===== src/rtl/ref_sin_phase_tracker_if.sv =====
// Signal bundle between the synchrotron phase tracker and its environment:
// arm request, frequency word and booster reference in; phase, error and lock/kick status out.
interface ref_sin_phase_tracker_if;
   logic        readyToOutput;
   logic [31:0] freq;
   logic        phaseBusterRef;
   logic [15:0] phase;
   logic [31:0] phaseErr;
   logic        errValid;
   logic        locked;
   logic        kickerOn;
   logic        refLost;

   modport master (
      output readyToOutput, freq, phaseBusterRef,
      input  phase, phaseErr, errValid, locked, kickerOn, refLost
   );

   modport slave (
      input  readyToOutput, freq, phaseBusterRef,
      output phase, phaseErr, errValid, locked, kickerOn, refLost
   );
endinterface


===== src/rtl/ref_sin_phase_tracker.sv =====
// Synchrotron-side phase tracker: free-running phase accumulator, phase error capture at each
// booster reference edge, lock qualification and a fixed-width kicker pulse once locked.
module ref_sin_phase_tracker #(
   parameter logic [31:0] PHASE_TOL   = 32'h0100_0000,
   parameter int          LOCK_COUNT  = 4,
   parameter int          REF_TIMEOUT = 1048576,
   parameter int          KICK_WIDTH  = 16
) (
   input  logic                   clock,
   input  logic                   reset,
   ref_sin_phase_tracker_if.slave bus
);
   typedef enum logic [2:0] {
      ST_IDLE   = 3'd0,
      ST_ARMED  = 3'd1,
      ST_LOCKED = 3'd2,
      ST_FIRE   = 3'd3,
      ST_DONE   = 3'd4
   } state_t;

   localparam logic [3:0]  LOCK_TARGET = 4'(LOCK_COUNT);
   localparam logic [31:0] TIMER_LAST  = 32'(REF_TIMEOUT - 1);
   localparam logic [31:0] KICK_LAST   = 32'(KICK_WIDTH - 1);

   // Unsigned magnitude of a signed phase; the half-turn point maps onto itself.
   function automatic logic [31:0] phase_mag(input logic [31:0] value);
      logic [31:0] result;
      if (value[31]) begin
         result = ~value + 32'd1;
      end else begin
         result = value;
      end
      return result;
   endfunction

   state_t      state_r;
   state_t      state_s;
   logic [31:0] acc_r;
   logic        ref_prev_r;
   logic [31:0] phase_err_r;
   logic        err_valid_r;
   logic        locked_r;
   logic        locked_s;
   logic        kicker_on_r;
   logic        kicker_on_s;
   logic        ref_lost_r;
   logic        ref_lost_s;
   logic [3:0]  match_cnt_r;
   logic [3:0]  match_cnt_s;
   logic [31:0] timer_r;
   logic [31:0] timer_s;
   logic [31:0] kick_cnt_r;
   logic [31:0] kick_cnt_s;

   logic        ref_edge_s;
   logic        in_tol_s;
   logic [3:0]  match_inc_s;
   logic        timeout_s;
   logic        disarm_s;

   // Per-cycle event decode shared by the FSM and the capture path.
   always_comb begin
      ref_edge_s  = bus.phaseBusterRef & ~ref_prev_r;
      in_tol_s    = (phase_mag(acc_r) <= PHASE_TOL);
      match_inc_s = match_cnt_r + 4'd1;
      timeout_s   = ~ref_edge_s & (timer_r == TIMER_LAST);
      disarm_s    = (state_r != ST_IDLE) & ~bus.readyToOutput;
   end

   // FSM state register.
   always_ff @(posedge clock or posedge reset) begin
      if (reset) begin
         state_r <= ST_IDLE;
      end else begin
         state_r <= state_s;
      end
   end

   // FSM next-state logic; dropping the arm request overrides every other transition.
   always_comb begin
      state_s = state_r;
      if (disarm_s) begin
         state_s = ST_IDLE;
      end else begin
         case (state_r)
            ST_IDLE: begin
               if (bus.readyToOutput) begin
                  state_s = ST_ARMED;
               end else begin
                  state_s = ST_IDLE;
               end
            end
            ST_ARMED: begin
               if (ref_edge_s && in_tol_s && (match_inc_s == LOCK_TARGET)) begin
                  state_s = ST_LOCKED;
               end else begin
                  state_s = ST_ARMED;
               end
            end
            ST_LOCKED: begin
               if (ref_edge_s) begin
                  state_s = in_tol_s ? ST_FIRE : ST_ARMED;
               end else if (timeout_s) begin
                  state_s = ST_ARMED;
               end else begin
                  state_s = ST_LOCKED;
               end
            end
            ST_FIRE: begin
               if (kick_cnt_r == KICK_LAST) begin
                  state_s = ST_DONE;
               end else begin
                  state_s = ST_FIRE;
               end
            end
            ST_DONE: state_s = ST_DONE;
            default: state_s = ST_IDLE;
         endcase
      end
   end

   // FSM output logic: next values of lock/kick/lost flags and the qualification counters.
   always_comb begin
      locked_s    = locked_r;
      kicker_on_s = kicker_on_r;
      ref_lost_s  = ref_lost_r;
      match_cnt_s = match_cnt_r;
      timer_s     = timer_r;
      kick_cnt_s  = kick_cnt_r;
      if (disarm_s) begin
         locked_s    = 1'b0;
         kicker_on_s = 1'b0;
         match_cnt_s = 4'd0;
         timer_s     = 32'd0;
      end else begin
         case (state_r)
            ST_IDLE: begin
               locked_s    = 1'b0;
               kicker_on_s = 1'b0;
               match_cnt_s = 4'd0;
               timer_s     = 32'd0;
               if (bus.readyToOutput) begin
                  ref_lost_s = 1'b0;
               end else begin
                  ref_lost_s = ref_lost_r;
               end
            end
            ST_ARMED: begin
               if (ref_edge_s) begin
                  timer_s = 32'd0;
                  if (in_tol_s) begin
                     match_cnt_s = match_inc_s;
                     locked_s    = (match_inc_s == LOCK_TARGET);
                  end else begin
                     match_cnt_s = 4'd0;
                  end
               end else if (timeout_s) begin
                  ref_lost_s  = 1'b1;
                  locked_s    = 1'b0;
                  match_cnt_s = 4'd0;
                  timer_s     = 32'd0;
               end else begin
                  timer_s = timer_r + 32'd1;
               end
            end
            ST_LOCKED: begin
               if (ref_edge_s) begin
                  timer_s = 32'd0;
                  if (in_tol_s) begin
                     kicker_on_s = 1'b1;
                     kick_cnt_s  = 32'd0;
                  end else begin
                     locked_s    = 1'b0;
                     match_cnt_s = 4'd0;
                  end
               end else if (timeout_s) begin
                  ref_lost_s  = 1'b1;
                  locked_s    = 1'b0;
                  match_cnt_s = 4'd0;
                  timer_s     = 32'd0;
               end else begin
                  timer_s = timer_r + 32'd1;
               end
            end
            ST_FIRE: begin
               if (kick_cnt_r == KICK_LAST) begin
                  kicker_on_s = 1'b0;
               end else begin
                  kick_cnt_s = kick_cnt_r + 32'd1;
               end
            end
            ST_DONE: begin
               locked_s    = 1'b1;
               kicker_on_s = 1'b0;
            end
            default: begin
               locked_s    = 1'b0;
               kicker_on_s = 1'b0;
            end
         endcase
      end
   end

   // Registered status flags and qualification counters.
   always_ff @(posedge clock or posedge reset) begin
      if (reset) begin
         locked_r    <= 1'b0;
         kicker_on_r <= 1'b0;
         ref_lost_r  <= 1'b0;
         match_cnt_r <= 4'd0;
         timer_r     <= 32'd0;
         kick_cnt_r  <= 32'd0;
      end else begin
         locked_r    <= locked_s;
         kicker_on_r <= kicker_on_s;
         ref_lost_r  <= ref_lost_s;
         match_cnt_r <= match_cnt_s;
         timer_r     <= timer_s;
         kick_cnt_r  <= kick_cnt_s;
      end
   end

   // Free-running accumulator, reference edge history and phase error capture.
   always_ff @(posedge clock or posedge reset) begin
      if (reset) begin
         acc_r       <= 32'd0;
         ref_prev_r  <= 1'b0;
         phase_err_r <= 32'd0;
         err_valid_r <= 1'b0;
      end else begin
         acc_r       <= acc_r + bus.freq;
         ref_prev_r  <= bus.phaseBusterRef;
         err_valid_r <= ref_edge_s & (state_r != ST_IDLE);
         if (ref_edge_s && (state_r != ST_IDLE)) begin
            phase_err_r <= acc_r;
         end else begin
            phase_err_r <= phase_err_r;
         end
      end
   end

   assign bus.phase    = acc_r[31:16];
   assign bus.phaseErr = phase_err_r;
   assign bus.errValid = err_valid_r;
   assign bus.locked   = locked_r;
   assign bus.kickerOn = kicker_on_r;
   assign bus.refLost  = ref_lost_r;
endmodule


===== src/flat_wrapper.sv =====
// flat-port wrapper written by rule: the top's interface ports become plain ports
module ref_sin_phase_tracker_flat 
#(
   parameter logic [31:0] PHASE_TOL   = 32'h0100_0000,
   parameter int          LOCK_COUNT  = 4,
   parameter int          REF_TIMEOUT = 1048576,
   parameter int          KICK_WIDTH  = 16
)
  (clock, reset, bus_readyToOutput, bus_freq, bus_phaseBusterRef, bus_phase, bus_phaseErr, bus_errValid, bus_locked, bus_kickerOn, bus_refLost);
  ref_sin_phase_tracker_if bus_i ();
  input  logic clock;
  input  logic reset;
  input wire logic [$bits(bus_i.readyToOutput)-1:0] bus_readyToOutput;
  input wire logic [$bits(bus_i.freq)-1:0] bus_freq;
  input wire logic [$bits(bus_i.phaseBusterRef)-1:0] bus_phaseBusterRef;
  output wire logic [$bits(bus_i.phase)-1:0] bus_phase;
  output wire logic [$bits(bus_i.phaseErr)-1:0] bus_phaseErr;
  output wire logic [$bits(bus_i.errValid)-1:0] bus_errValid;
  output wire logic [$bits(bus_i.locked)-1:0] bus_locked;
  output wire logic [$bits(bus_i.kickerOn)-1:0] bus_kickerOn;
  output wire logic [$bits(bus_i.refLost)-1:0] bus_refLost;
  assign bus_i.readyToOutput = bus_readyToOutput;
  assign bus_i.freq = bus_freq;
  assign bus_i.phaseBusterRef = bus_phaseBusterRef;
  assign bus_phase = bus_i.phase;
  assign bus_phaseErr = bus_i.phaseErr;
  assign bus_errValid = bus_i.errValid;
  assign bus_locked = bus_i.locked;
  assign bus_kickerOn = bus_i.kickerOn;
  assign bus_refLost = bus_i.refLost;
  ref_sin_phase_tracker #(.PHASE_TOL(PHASE_TOL), .LOCK_COUNT(LOCK_COUNT), .REF_TIMEOUT(REF_TIMEOUT), .KICK_WIDTH(KICK_WIDTH)) u_core (.clock(clock), .reset(reset), .bus(bus_i));
endmodule

===== config.mk =====
export PLATFORM = ihp-sg13g2
export DESIGN_NAME = ref_sin_phase_tracker_flat
export DESIGN_NICKNAME = d
export VERILOG_FILES = /design/src/rtl/ref_sin_phase_tracker_if.sv /design/src/rtl/ref_sin_phase_tracker.sv /design/src/flat_wrapper.sv
export SDC_FILE = /design/constraint.sdc
export NUM_CORES = 1
export LEC_CHECK = 0
export ABC_CLOCK_PERIOD_IN_PS = 3200
export BUFFER_PORTS_ARGS = -buffer_cell sg13g2_buf_2
export CAP_MARGIN = 30
export CORE_MARGIN = 18
export CORE_UTILIZATION = 60
export CTS_BUF_LIST = sg13g2_buf_8
export DETAILED_ROUTE_END_ITERATION = 8
export PLACE_DENSITY = 0.92
export SETUP_SLACK_MARGIN = 0.4
export SLEW_MARGIN = 20
export SYNTH_ARGS = -nofsm -noshare
export SYNTH_HDL_FRONTEND = slang
export SYNTH_SLANG_ARGS = --single-unit

===== constraint.sdc =====
create_clock -name clock -period 3.2 [get_ports clock]
set_input_delay 0.32 -clock clock [delete_from_list [all_inputs] [get_ports clock]]
set_output_delay 0.32 -clock clock [all_outputs]
set_load 0.005 [all_outputs]

==> impl_metrics.json, run 1 <==
{
  "ys.flop_type": "dfrbpq_1",
  "syn_nets": 964,
  "reg2reg_depth": 11,
  "final_common_cell": "dfrbpq_1",
  "cts_made_buffers": 49,
  "switchingPower_mw": 1.60,
  "synth_xor_area_share_pct": 9.93,
  "cp_data_required_time_ns": 3.37,
  "drt_iter0_drc": 397,
  "cts_root_buf": "buf_8",
  "yosys.area_share.simple_pct": 22.0,
  "wl_mm": 27.2,
  "pwr-share-clk_pct": 26.8,
  "numPortBuffers": 87,
  "p_int_mw": 4.82,
  "hpwl_mm": 19.9,
  "htreeDepth": 5,
  "clock_sinks": 140,
  "track_usage_pct": 9.88,
  "swShare_pct": 24.9,
  "initial_utilization_pct": 60.9,
  "hold_depth": 1,
  "vias": 6855,
  "post_drt_wl_per_cell_um": 26.4,
  "first_pass_iters": 5,
  "fmax_mhz": 425,
  "holdPathEnd": "u_core.ref_prev_r",
  "power.leakage_nw": 602,
  "clk_latency_ns": 0.31,
  "nWellTaps": 0,
  "slew-limit-headroom_pct": 82.8,
  "setup_tns_ns": 0,
  "dp.cells": 970,
  "place_area_um2": 15100,
  "nNetsFinal": 1057,
  "drv_fanout": 1,
  "die_w_um": 193,
  "share_comb_of_total_power_pct": 22.1,
  "cts_tree": "built",
  "synth-seq-cells": 140,
  "postSynthCellCount": 928,
  "fin_area_um2": 16300,
  "fin_util_pct": 67.3,
  "yosys-mux-area-fraction_pct": 4.05,
  "cts_buffer_depth": 3,
  "drv_slew": 0,
  "ys_warn_count": 1,
  "rows": 41,
  "grt_pass1_wl_mm": 43.1,
  "syn2layout_area_growth_pct": 10.5,
  "r2r_end": "u_core.kick_cnt_r[27]",
  "grt_overflow": 0,
  "die_area_um2": 37200,
  "hold_buffers": 0,
  "period_share_pct": 73.5,
  "postCtsSetupRepairBufs": 0,
  "drc": 0,
  "num_antenna_cells": 0,
  "period_minus_slack_ns": 2.35,
  "skew_ns": 0.0126,
  "critPathCaptureType": "flip-flop",
  "final_cells": 1031,
  "synth-compound-area-share_pct": 10.8,
  "detail-route-antenna-nets": 0,
  "r2r_setup_slack_ns": 0.85,
  "peakVddDrop_mv": 4.49,
  "hold_class": "in -> reg",
  "violations": "fanout limit",
  "hold_viol": 0,
  "antenna_found_initial": 0,
  "cap_violations": 0,
  "yosysSeqAreaShare_pct": 46.4,
  "synth_cell_types": 33,
  "die_h_um": 193,
  "start_kind": "flip-flop",
  "cts_resized": 0,
  "avgSynthCellArea_um2": 15.9,
  "gp_congestion": 0.545,
  "grt_pass1_vias": 6739,
  "worstReg2RegStart": "u_core.kick_cnt_r[0]",
  "syn-cell-area_um2": 14800,
  "crit_type": "reg -> reg",
  "mostFrequentLayoutCells": "dfrbpq_1 (140), nor2_1 (92), buf_2 (88)",
  "hp-start": "bus_phaseBusterRef",
  "seqPwrFrac_pct": 51.1,
  "setup_viol": 0,
  "pin_count": 88,
  "clkSlewWorstSetupHoldPaths_ns": 0.03,
  "grt_max_degree": 17,
  "rsz0062_at_grt": "false",
  "vias_per_cell": 6.65,
  "synth_comb_area_leader": "simple AND/OR/NAND/NOR gates",
  "powerDensity_nw_per_um2": 393,
  "drive_gt1_share_pct": 14.1,
  "crit_path_max_fanout": 8,
  "totalPowerFinal_mw": 6.41,
  "tightestPinTransition_ns": 0.431,
  "cp.arrival_ns": 2.52,
  "core_area_um2": 24300,
  "status": "finished, violations left"
}
-- layout make-up --
cell class / instances / area, µm²
clock buffer: 49 / 1160
clock inverter: 12 / 65.3
fill: 1145 / 7930
inverter: 28 / 154
multi-input combinational: 660 / 6900
sequential: 140 / 6860
timing repair buffer: 142 / 1190
-- worst max path at each step --
stage / start / to
after floorplan: u_core.kick_cnt_r[1] / u_core.kick_cnt_r[27]
after global placement: bus_freq[0] / u_core.acc_r[22]
after detailed placement: bus_freq[1] / u_core.acc_r[22]
after CTS: u_core.kick_cnt_r[0] / u_core.kick_cnt_r[27]
after global routing: u_core.kick_cnt_r[0] / u_core.kick_cnt_r[27]
final: u_core.kick_cnt_r[0] / u_core.kick_cnt_r[27]
-- power by group through the flow --
stage,Clock (mW),Combinational [mW],Sequential (mW)
finish,1.72,1.42,3.28
global route,1.81,1.57,3.32
CTS,1.72,1.42,3.28
detailed placement,0,1.41,3.29
global placement,0,1.36,3.28
floorplan,0,1.15,3.11
-- worst max-delay path, cell delays in order (launching register included) --
cell and delay [ns]:
dfrbpq_1 0.25, and4_1 0.24, and3_2 0.19, and4_1 0.23
and3_2 0.20, and4_2 0.22, and2_2 0.13, and3_2 0.18
buf_1 0.16, nand4_1 0.18, xnor2_1 0.11, nor2b_1 0.12
-- flip-flops by register name, summed over array words and instances, names as in the netlist --
name,count
u_core.acc_r,32
u_core.bus.phaseErr,32
u_core.kick_cnt_r,32
u_core.timer_r,32
u_core.match_cnt_r,4
u_core.state_r,3
u_core.bus.errValid,1
u_core.bus.kickerOn,1
u_core.bus.locked,1
u_core.bus.refLost,1
u_core.ref_prev_r,1
-- cells by family after synthesis --
| group | after synthesis |
|---|---|
| compound gates | 165 |
| xor+xnor | 101 |
| buf+inv | 128 |
| flops | 140 |
| mux | 33 |
| simple gates | 361 |
-- Yosys cell counts (2+ instances only) --
| master | instances | area share, % |
|---|---|---|
| buf_2 | 4 | 0.25 |
| nand4_1 | 21 | 1.5 |
| nor3_1 | 25 | 1.5 |
| a21oi_1 | 51 | 3.1 |
| nand3b_1 | 4 | 0.34 |
| and3_1 | 6 | 0.52 |
| nand3_1 | 38 | 2.3 |
| and2_1 | 27 | 1.7 |
| or2_1 | 6 | 0.37 |
| o21ai_1 | 87 | 5.3 |
| xor2_1 | 46 | 4.5 |
| nor2_1 | 92 | 4.5 |
| nand2b_1 | 14 | 0.86 |
| nand2_1 | 66 | 3.2 |
| a221oi_1 | 6 | 0.59 |
| nor4_1 | 24 | 1.8 |
| inv_1 | 28 | 1.0 |
| or3_1 | 9 | 0.77 |
| buf_1 | 87 | 4.3 |
| nor2b_1 | 7 | 0.43 |
| buf_8 | 7 | 1.1 |
| a22oi_1 | 9 | 0.66 |
| mux2_1 | 33 | 4.1 |
| a21o_1 | 12 | 1.0 |
| dfrbpq_1 | 140 | 46 |
| buf_4 | 2 | 0.20 |
| and4_1 | 10 | 0.98 |
| or4_1 | 5 | 0.49 |
| nor2_2 | 2 | 0.15 |
| and3_2 | 3 | 0.26 |
| xnor2_1 | 55 | 5.4 |
-- stage by stage --
| stage | hold slack, ns | setup WS [ns] |
|---|---|---|
| final | 0.129 | 0.847 |
| after global routing | 0.0897 | 0.691 |
| after CTS | 0.120 | 0.885 |
| after detailed placement | 0.285 | 0.861 |
| after global placement | 0.276 | 0.997 |
| after floorplan | 0.269 | 1.13 |
-- routing by layer --
layer	vias to the layer above	track usage (%)	routed length, µm
Metal2	3146	26.1	14500
Metal4	3	0.469	1410
Metal1	3453	-	-
Metal5	-	0	18
Metal3	253	14.3	11300
Note: power is estimated with default switching activity, not from simulation.
==> run 2, diff against run 1 <==
--- a/config.mk
+++ b/config.mk
@@ -5,14 +5,15 @@
 export SDC_FILE = /design/constraint.sdc
 export NUM_CORES = 1
 export LEC_CHECK = 0
-export ABC_CLOCK_PERIOD_IN_PS = 3200
+export ABC_AREA = 1
+export ABC_CLOCK_PERIOD_IN_PS = 2400
 export BUFFER_PORTS_ARGS = -buffer_cell sg13g2_buf_2
 export CAP_MARGIN = 30
 export CORE_MARGIN = 18
 export CORE_UTILIZATION = 60
 export CTS_BUF_LIST = sg13g2_buf_8
 export DETAILED_ROUTE_END_ITERATION = 8
-export PLACE_DENSITY = 0.92
+export PLACE_DENSITY = 0.93
 export SETUP_SLACK_MARGIN = 0.4
 export SLEW_MARGIN = 20
 export SYNTH_ARGS = -nofsm -noshare
==> constraint.sdc (replaced) <==
create_clock -name clock -period 2.4 [get_ports clock]
set_input_delay 0.24 -clock clock [delete_from_list [all_inputs] [get_ports clock]]
set_output_delay 0.24 -clock clock [all_outputs]
set_load 0.005 [all_outputs]
==> impl_metrics.json, run 2 <==
{
  "status": "finished, violations left",
  "violations": "fanout limit, setup timing",
  "synth.most_common_cell": "nor2_1",
  "wl_metal3_mm": 15.7,
  "num_antenna_cells": 0,
  "wl_metal4_mm": 10.7,
  "critical_path.max_stage_delay_ns": 0.20,
  "drv_fanout": 1,
  "core_area_um2": 22000,
  "drv_slew": 0,
  "setup_viol": 23,
  "clock_sinks": 140,
  "syn2layout_area_growth_pct": 34.2,
  "pin_count": 88,
  "synth_cell_types": 30,
  "cp_data_required_time_ns": 2.57,
  "first_pass_iters": 5,
  "fmax_mhz": 358,
  "cap_violations": 0,
  "rsz0062_at_grt": "true",
  "synth-seq-cells": 140,
  "ys.flop_type": "dfrbpq_1",
  "wl_mm": 46.0,
  "hold_buffers": 0,
  "crit_type": "reg -> reg",
  "crit_path_frequent_cell": "buf_1",
  "drc": 0,
  "grt_use_metal3_pct": 17.8,
  "clkSlewWorstSetupHoldPaths_ns": 0.03,
  "fin_ws_ns": -0.392,
  "use_metal2_pct": 37.0,
  "wl_metal2_mm": 19.5,
  "grt_pass1_vias": 7903,
  "whs_ns": 0.0391,
  "die_w_um": 186,
  "yosys.area.top_type": "dfrbpq_1",
  "hold_class": "in -> reg",
  "cts_made_buffers": 49,
  "cts_buffer_depth": 3,
  "period_minus_slack_ns": 2.79,
  "cp.arrival_ns": 2.96,
  "nNetsFinal": 1331,
  "cts_root_buf": "buf_8",
  "nWellTaps": 0,
  "hpwl_mm": 18.3,
  "start_kind": "flip-flop",
  "grt_max_degree": 17,
  "period_share_pct": 116,
  "initial_utilization_pct": 61.1,
  "vias_per_cell": 7.25,
  "dp.cells": 1024,
  "gp_congestion": 0.550,
  "cts_tree": "built",
  "grt_overflow": 0,
  "mostFrequentLayoutCells": "buf_1 (194), buf_2 (149), nor2_1 (128)",
  "slew-limit-headroom_pct": 82.3,
  "peakVddDrop_mv": 8.70,
  "grt_pass1_wl_mm": 55.0,
  "power.leakage_nw": 431,
  "final_common_cell": "buf_1",
  "htreeDepth": 5,
  "drive_gt1_share_pct": 29.3,
  "place_area_um2": 14400,
  "syn-cell-area_um2": 13500,
  "ys_warn_count": 1,
  "fin_area_um2": 18100,
  "cp_slowest_cell": "dfrbpq_2",
  "antenna_found_initial": 0,
  "yosysSeqAreaShare_pct": 51.0,
  "die_area_um2": 34500,
  "final_cells": 1305,
  "fillers": 654,
  "synth_common_cells": "nor2_1 (141), dfrbpq_1 (140), nand2_1 (138), inv_1 (116), nor3_1 (68)",
  "drt_iter0_drc": 1284,
  "gr-usage-metal4_pct": 3.51,
  "hold_viol": 0,
  "detail-route-antenna-nets": 0,
  "netlist.area_leader.share_pct": 51.0,
  "vias": 9457,
  "post_drt_wl_per_cell_um": 35.2,
  "critPathCaptureType": "flip-flop",
  "tightestPinTransition_ns": 0.444,
  "avgSynthCellArea_um2": 14.7,
  "crit_path_max_fanout": 3,
  "track_usage_pct": 13.9,
  "syn_nets": 951,
  "skew_ns": 0.0133,
  "postSynthCellCount": 915,
  "numPortBuffers": 87,
  "rows": 39,
  "grt.busiest_layer": "Metal2",
  "die_h_um": 186,
  "clk_latency_ns": 0.31,
  "powerDensity_nw_per_um2": 573,
  "yosys-top-cells-area": "dfrbpq_1 (51%), nor2_1 (7.6%), nand2_1 (7.4%)"
}
==> run 2: cell count changes after synthesis, sizes merged, moves of 20 or more <==
cell | before | now
buf | 100 | 29
inv | 28 | 119
mux2 | 33 | 11
xor2 | 46 | 8
nor2 | 94 | 143
nor3 | 25 | 72
and2 | 28 | 8
nand2 | 66 | 150
xnor2 | 55 | 27
o21ai | 87 | 26
==> run 2: cell families after synthesis <==
kind of cell | count (synthesis) | share of synthesized area, %
AOI/OAI and AO/OA | 97 | 6.70
xor gates and xnor gates | 35 | 3.78
buffers and inverters | 148 | 6.51
DFF | 140 | 51.0
muxes | 11 | 1.48
and+or+nand+nor | 484 | 30.5
==> run 2: repair_timing <==
action,4_1_cts,5_1_grt
pin swaps,23,25
setup buffers,163,57
resized for setup,78,131
setup endpoints to repair,20,56
==> run 2: final timing paths <==
check	from	to	slack, ns	cells after the start
max reg2reg	u_core.acc_r[0]	u_core.acc_r[2]	-0.39	32
max	u_core.acc_r[0]	u_core.acc_r[2]	-0.39	32
max in group asynchronous	reset	u_core.match_cnt_r[0]	1.37	5
min	bus_phaseBusterRef	u_core.ref_prev_r	0.04	1
min reg2reg	u_core.timer_r[31]	u_core.timer_r[31]	0.28	1
min in group asynchronous	reset	u_core.timer_r[18]	0.23	2
==> run 2: cell type report <==
class | instances | area, µm² | share of cell area (%)
clock buffer | 49 | 1160 | 6.40
clock inverter | 12 | 65.3 | 0.362
inverter | 119 | 700 | 3.88
multi-input combinational | 627 | 6120 | 33.9
sequential | 140 | 6900 | 38.2
timing repair buffer | 358 | 3100 | 17.2
==> run 2: critical path, delay by kind of cell, from the launching register on <==
kind / cells / cell delay (ns)
DFF: 1 / 0.20
xor gates and xnor gates: 1 / 0.10
and+or+nand+nor: 1 / 0.07
AOI/OAI and AO/OA: 1 / 0.16
buffers and inverters: 29 / 2.12
==> run 2: stage by stage <==
stage               total power [mW]  setup WS, ns  setup TNS [ns]  utilization (%)
global route                    10.6        -0.507           -5.92             82.0
finish                          10.3        -0.392           -3.80             82.0
detailed placement              6.03      -0.00395        -0.00395             65.6
global placement                5.95        0.0442               0             65.6
CTS                             8.93         0.181               0             77.8
floorplan                       5.39         0.285               0                -
==> run 2: report_power, final <==
| group | total (mW) | switching (mW) | internal, mW |
|---|---|---|---|
| Sequential | 4.35 | 0.370 | 3.98 |
| Clock | 2.39 | 0.881 | 1.51 |
| Combinational | 3.61 | 1.95 | 1.66 |
==> run 2: layer usage <==
layer / share of wire [%] / vias to the layer above
Metal4: 23 / 36
Metal1: - / 3820
Metal2: 42 / 4345
Metal3: 34 / 1256
Metal5: 0.20 / -
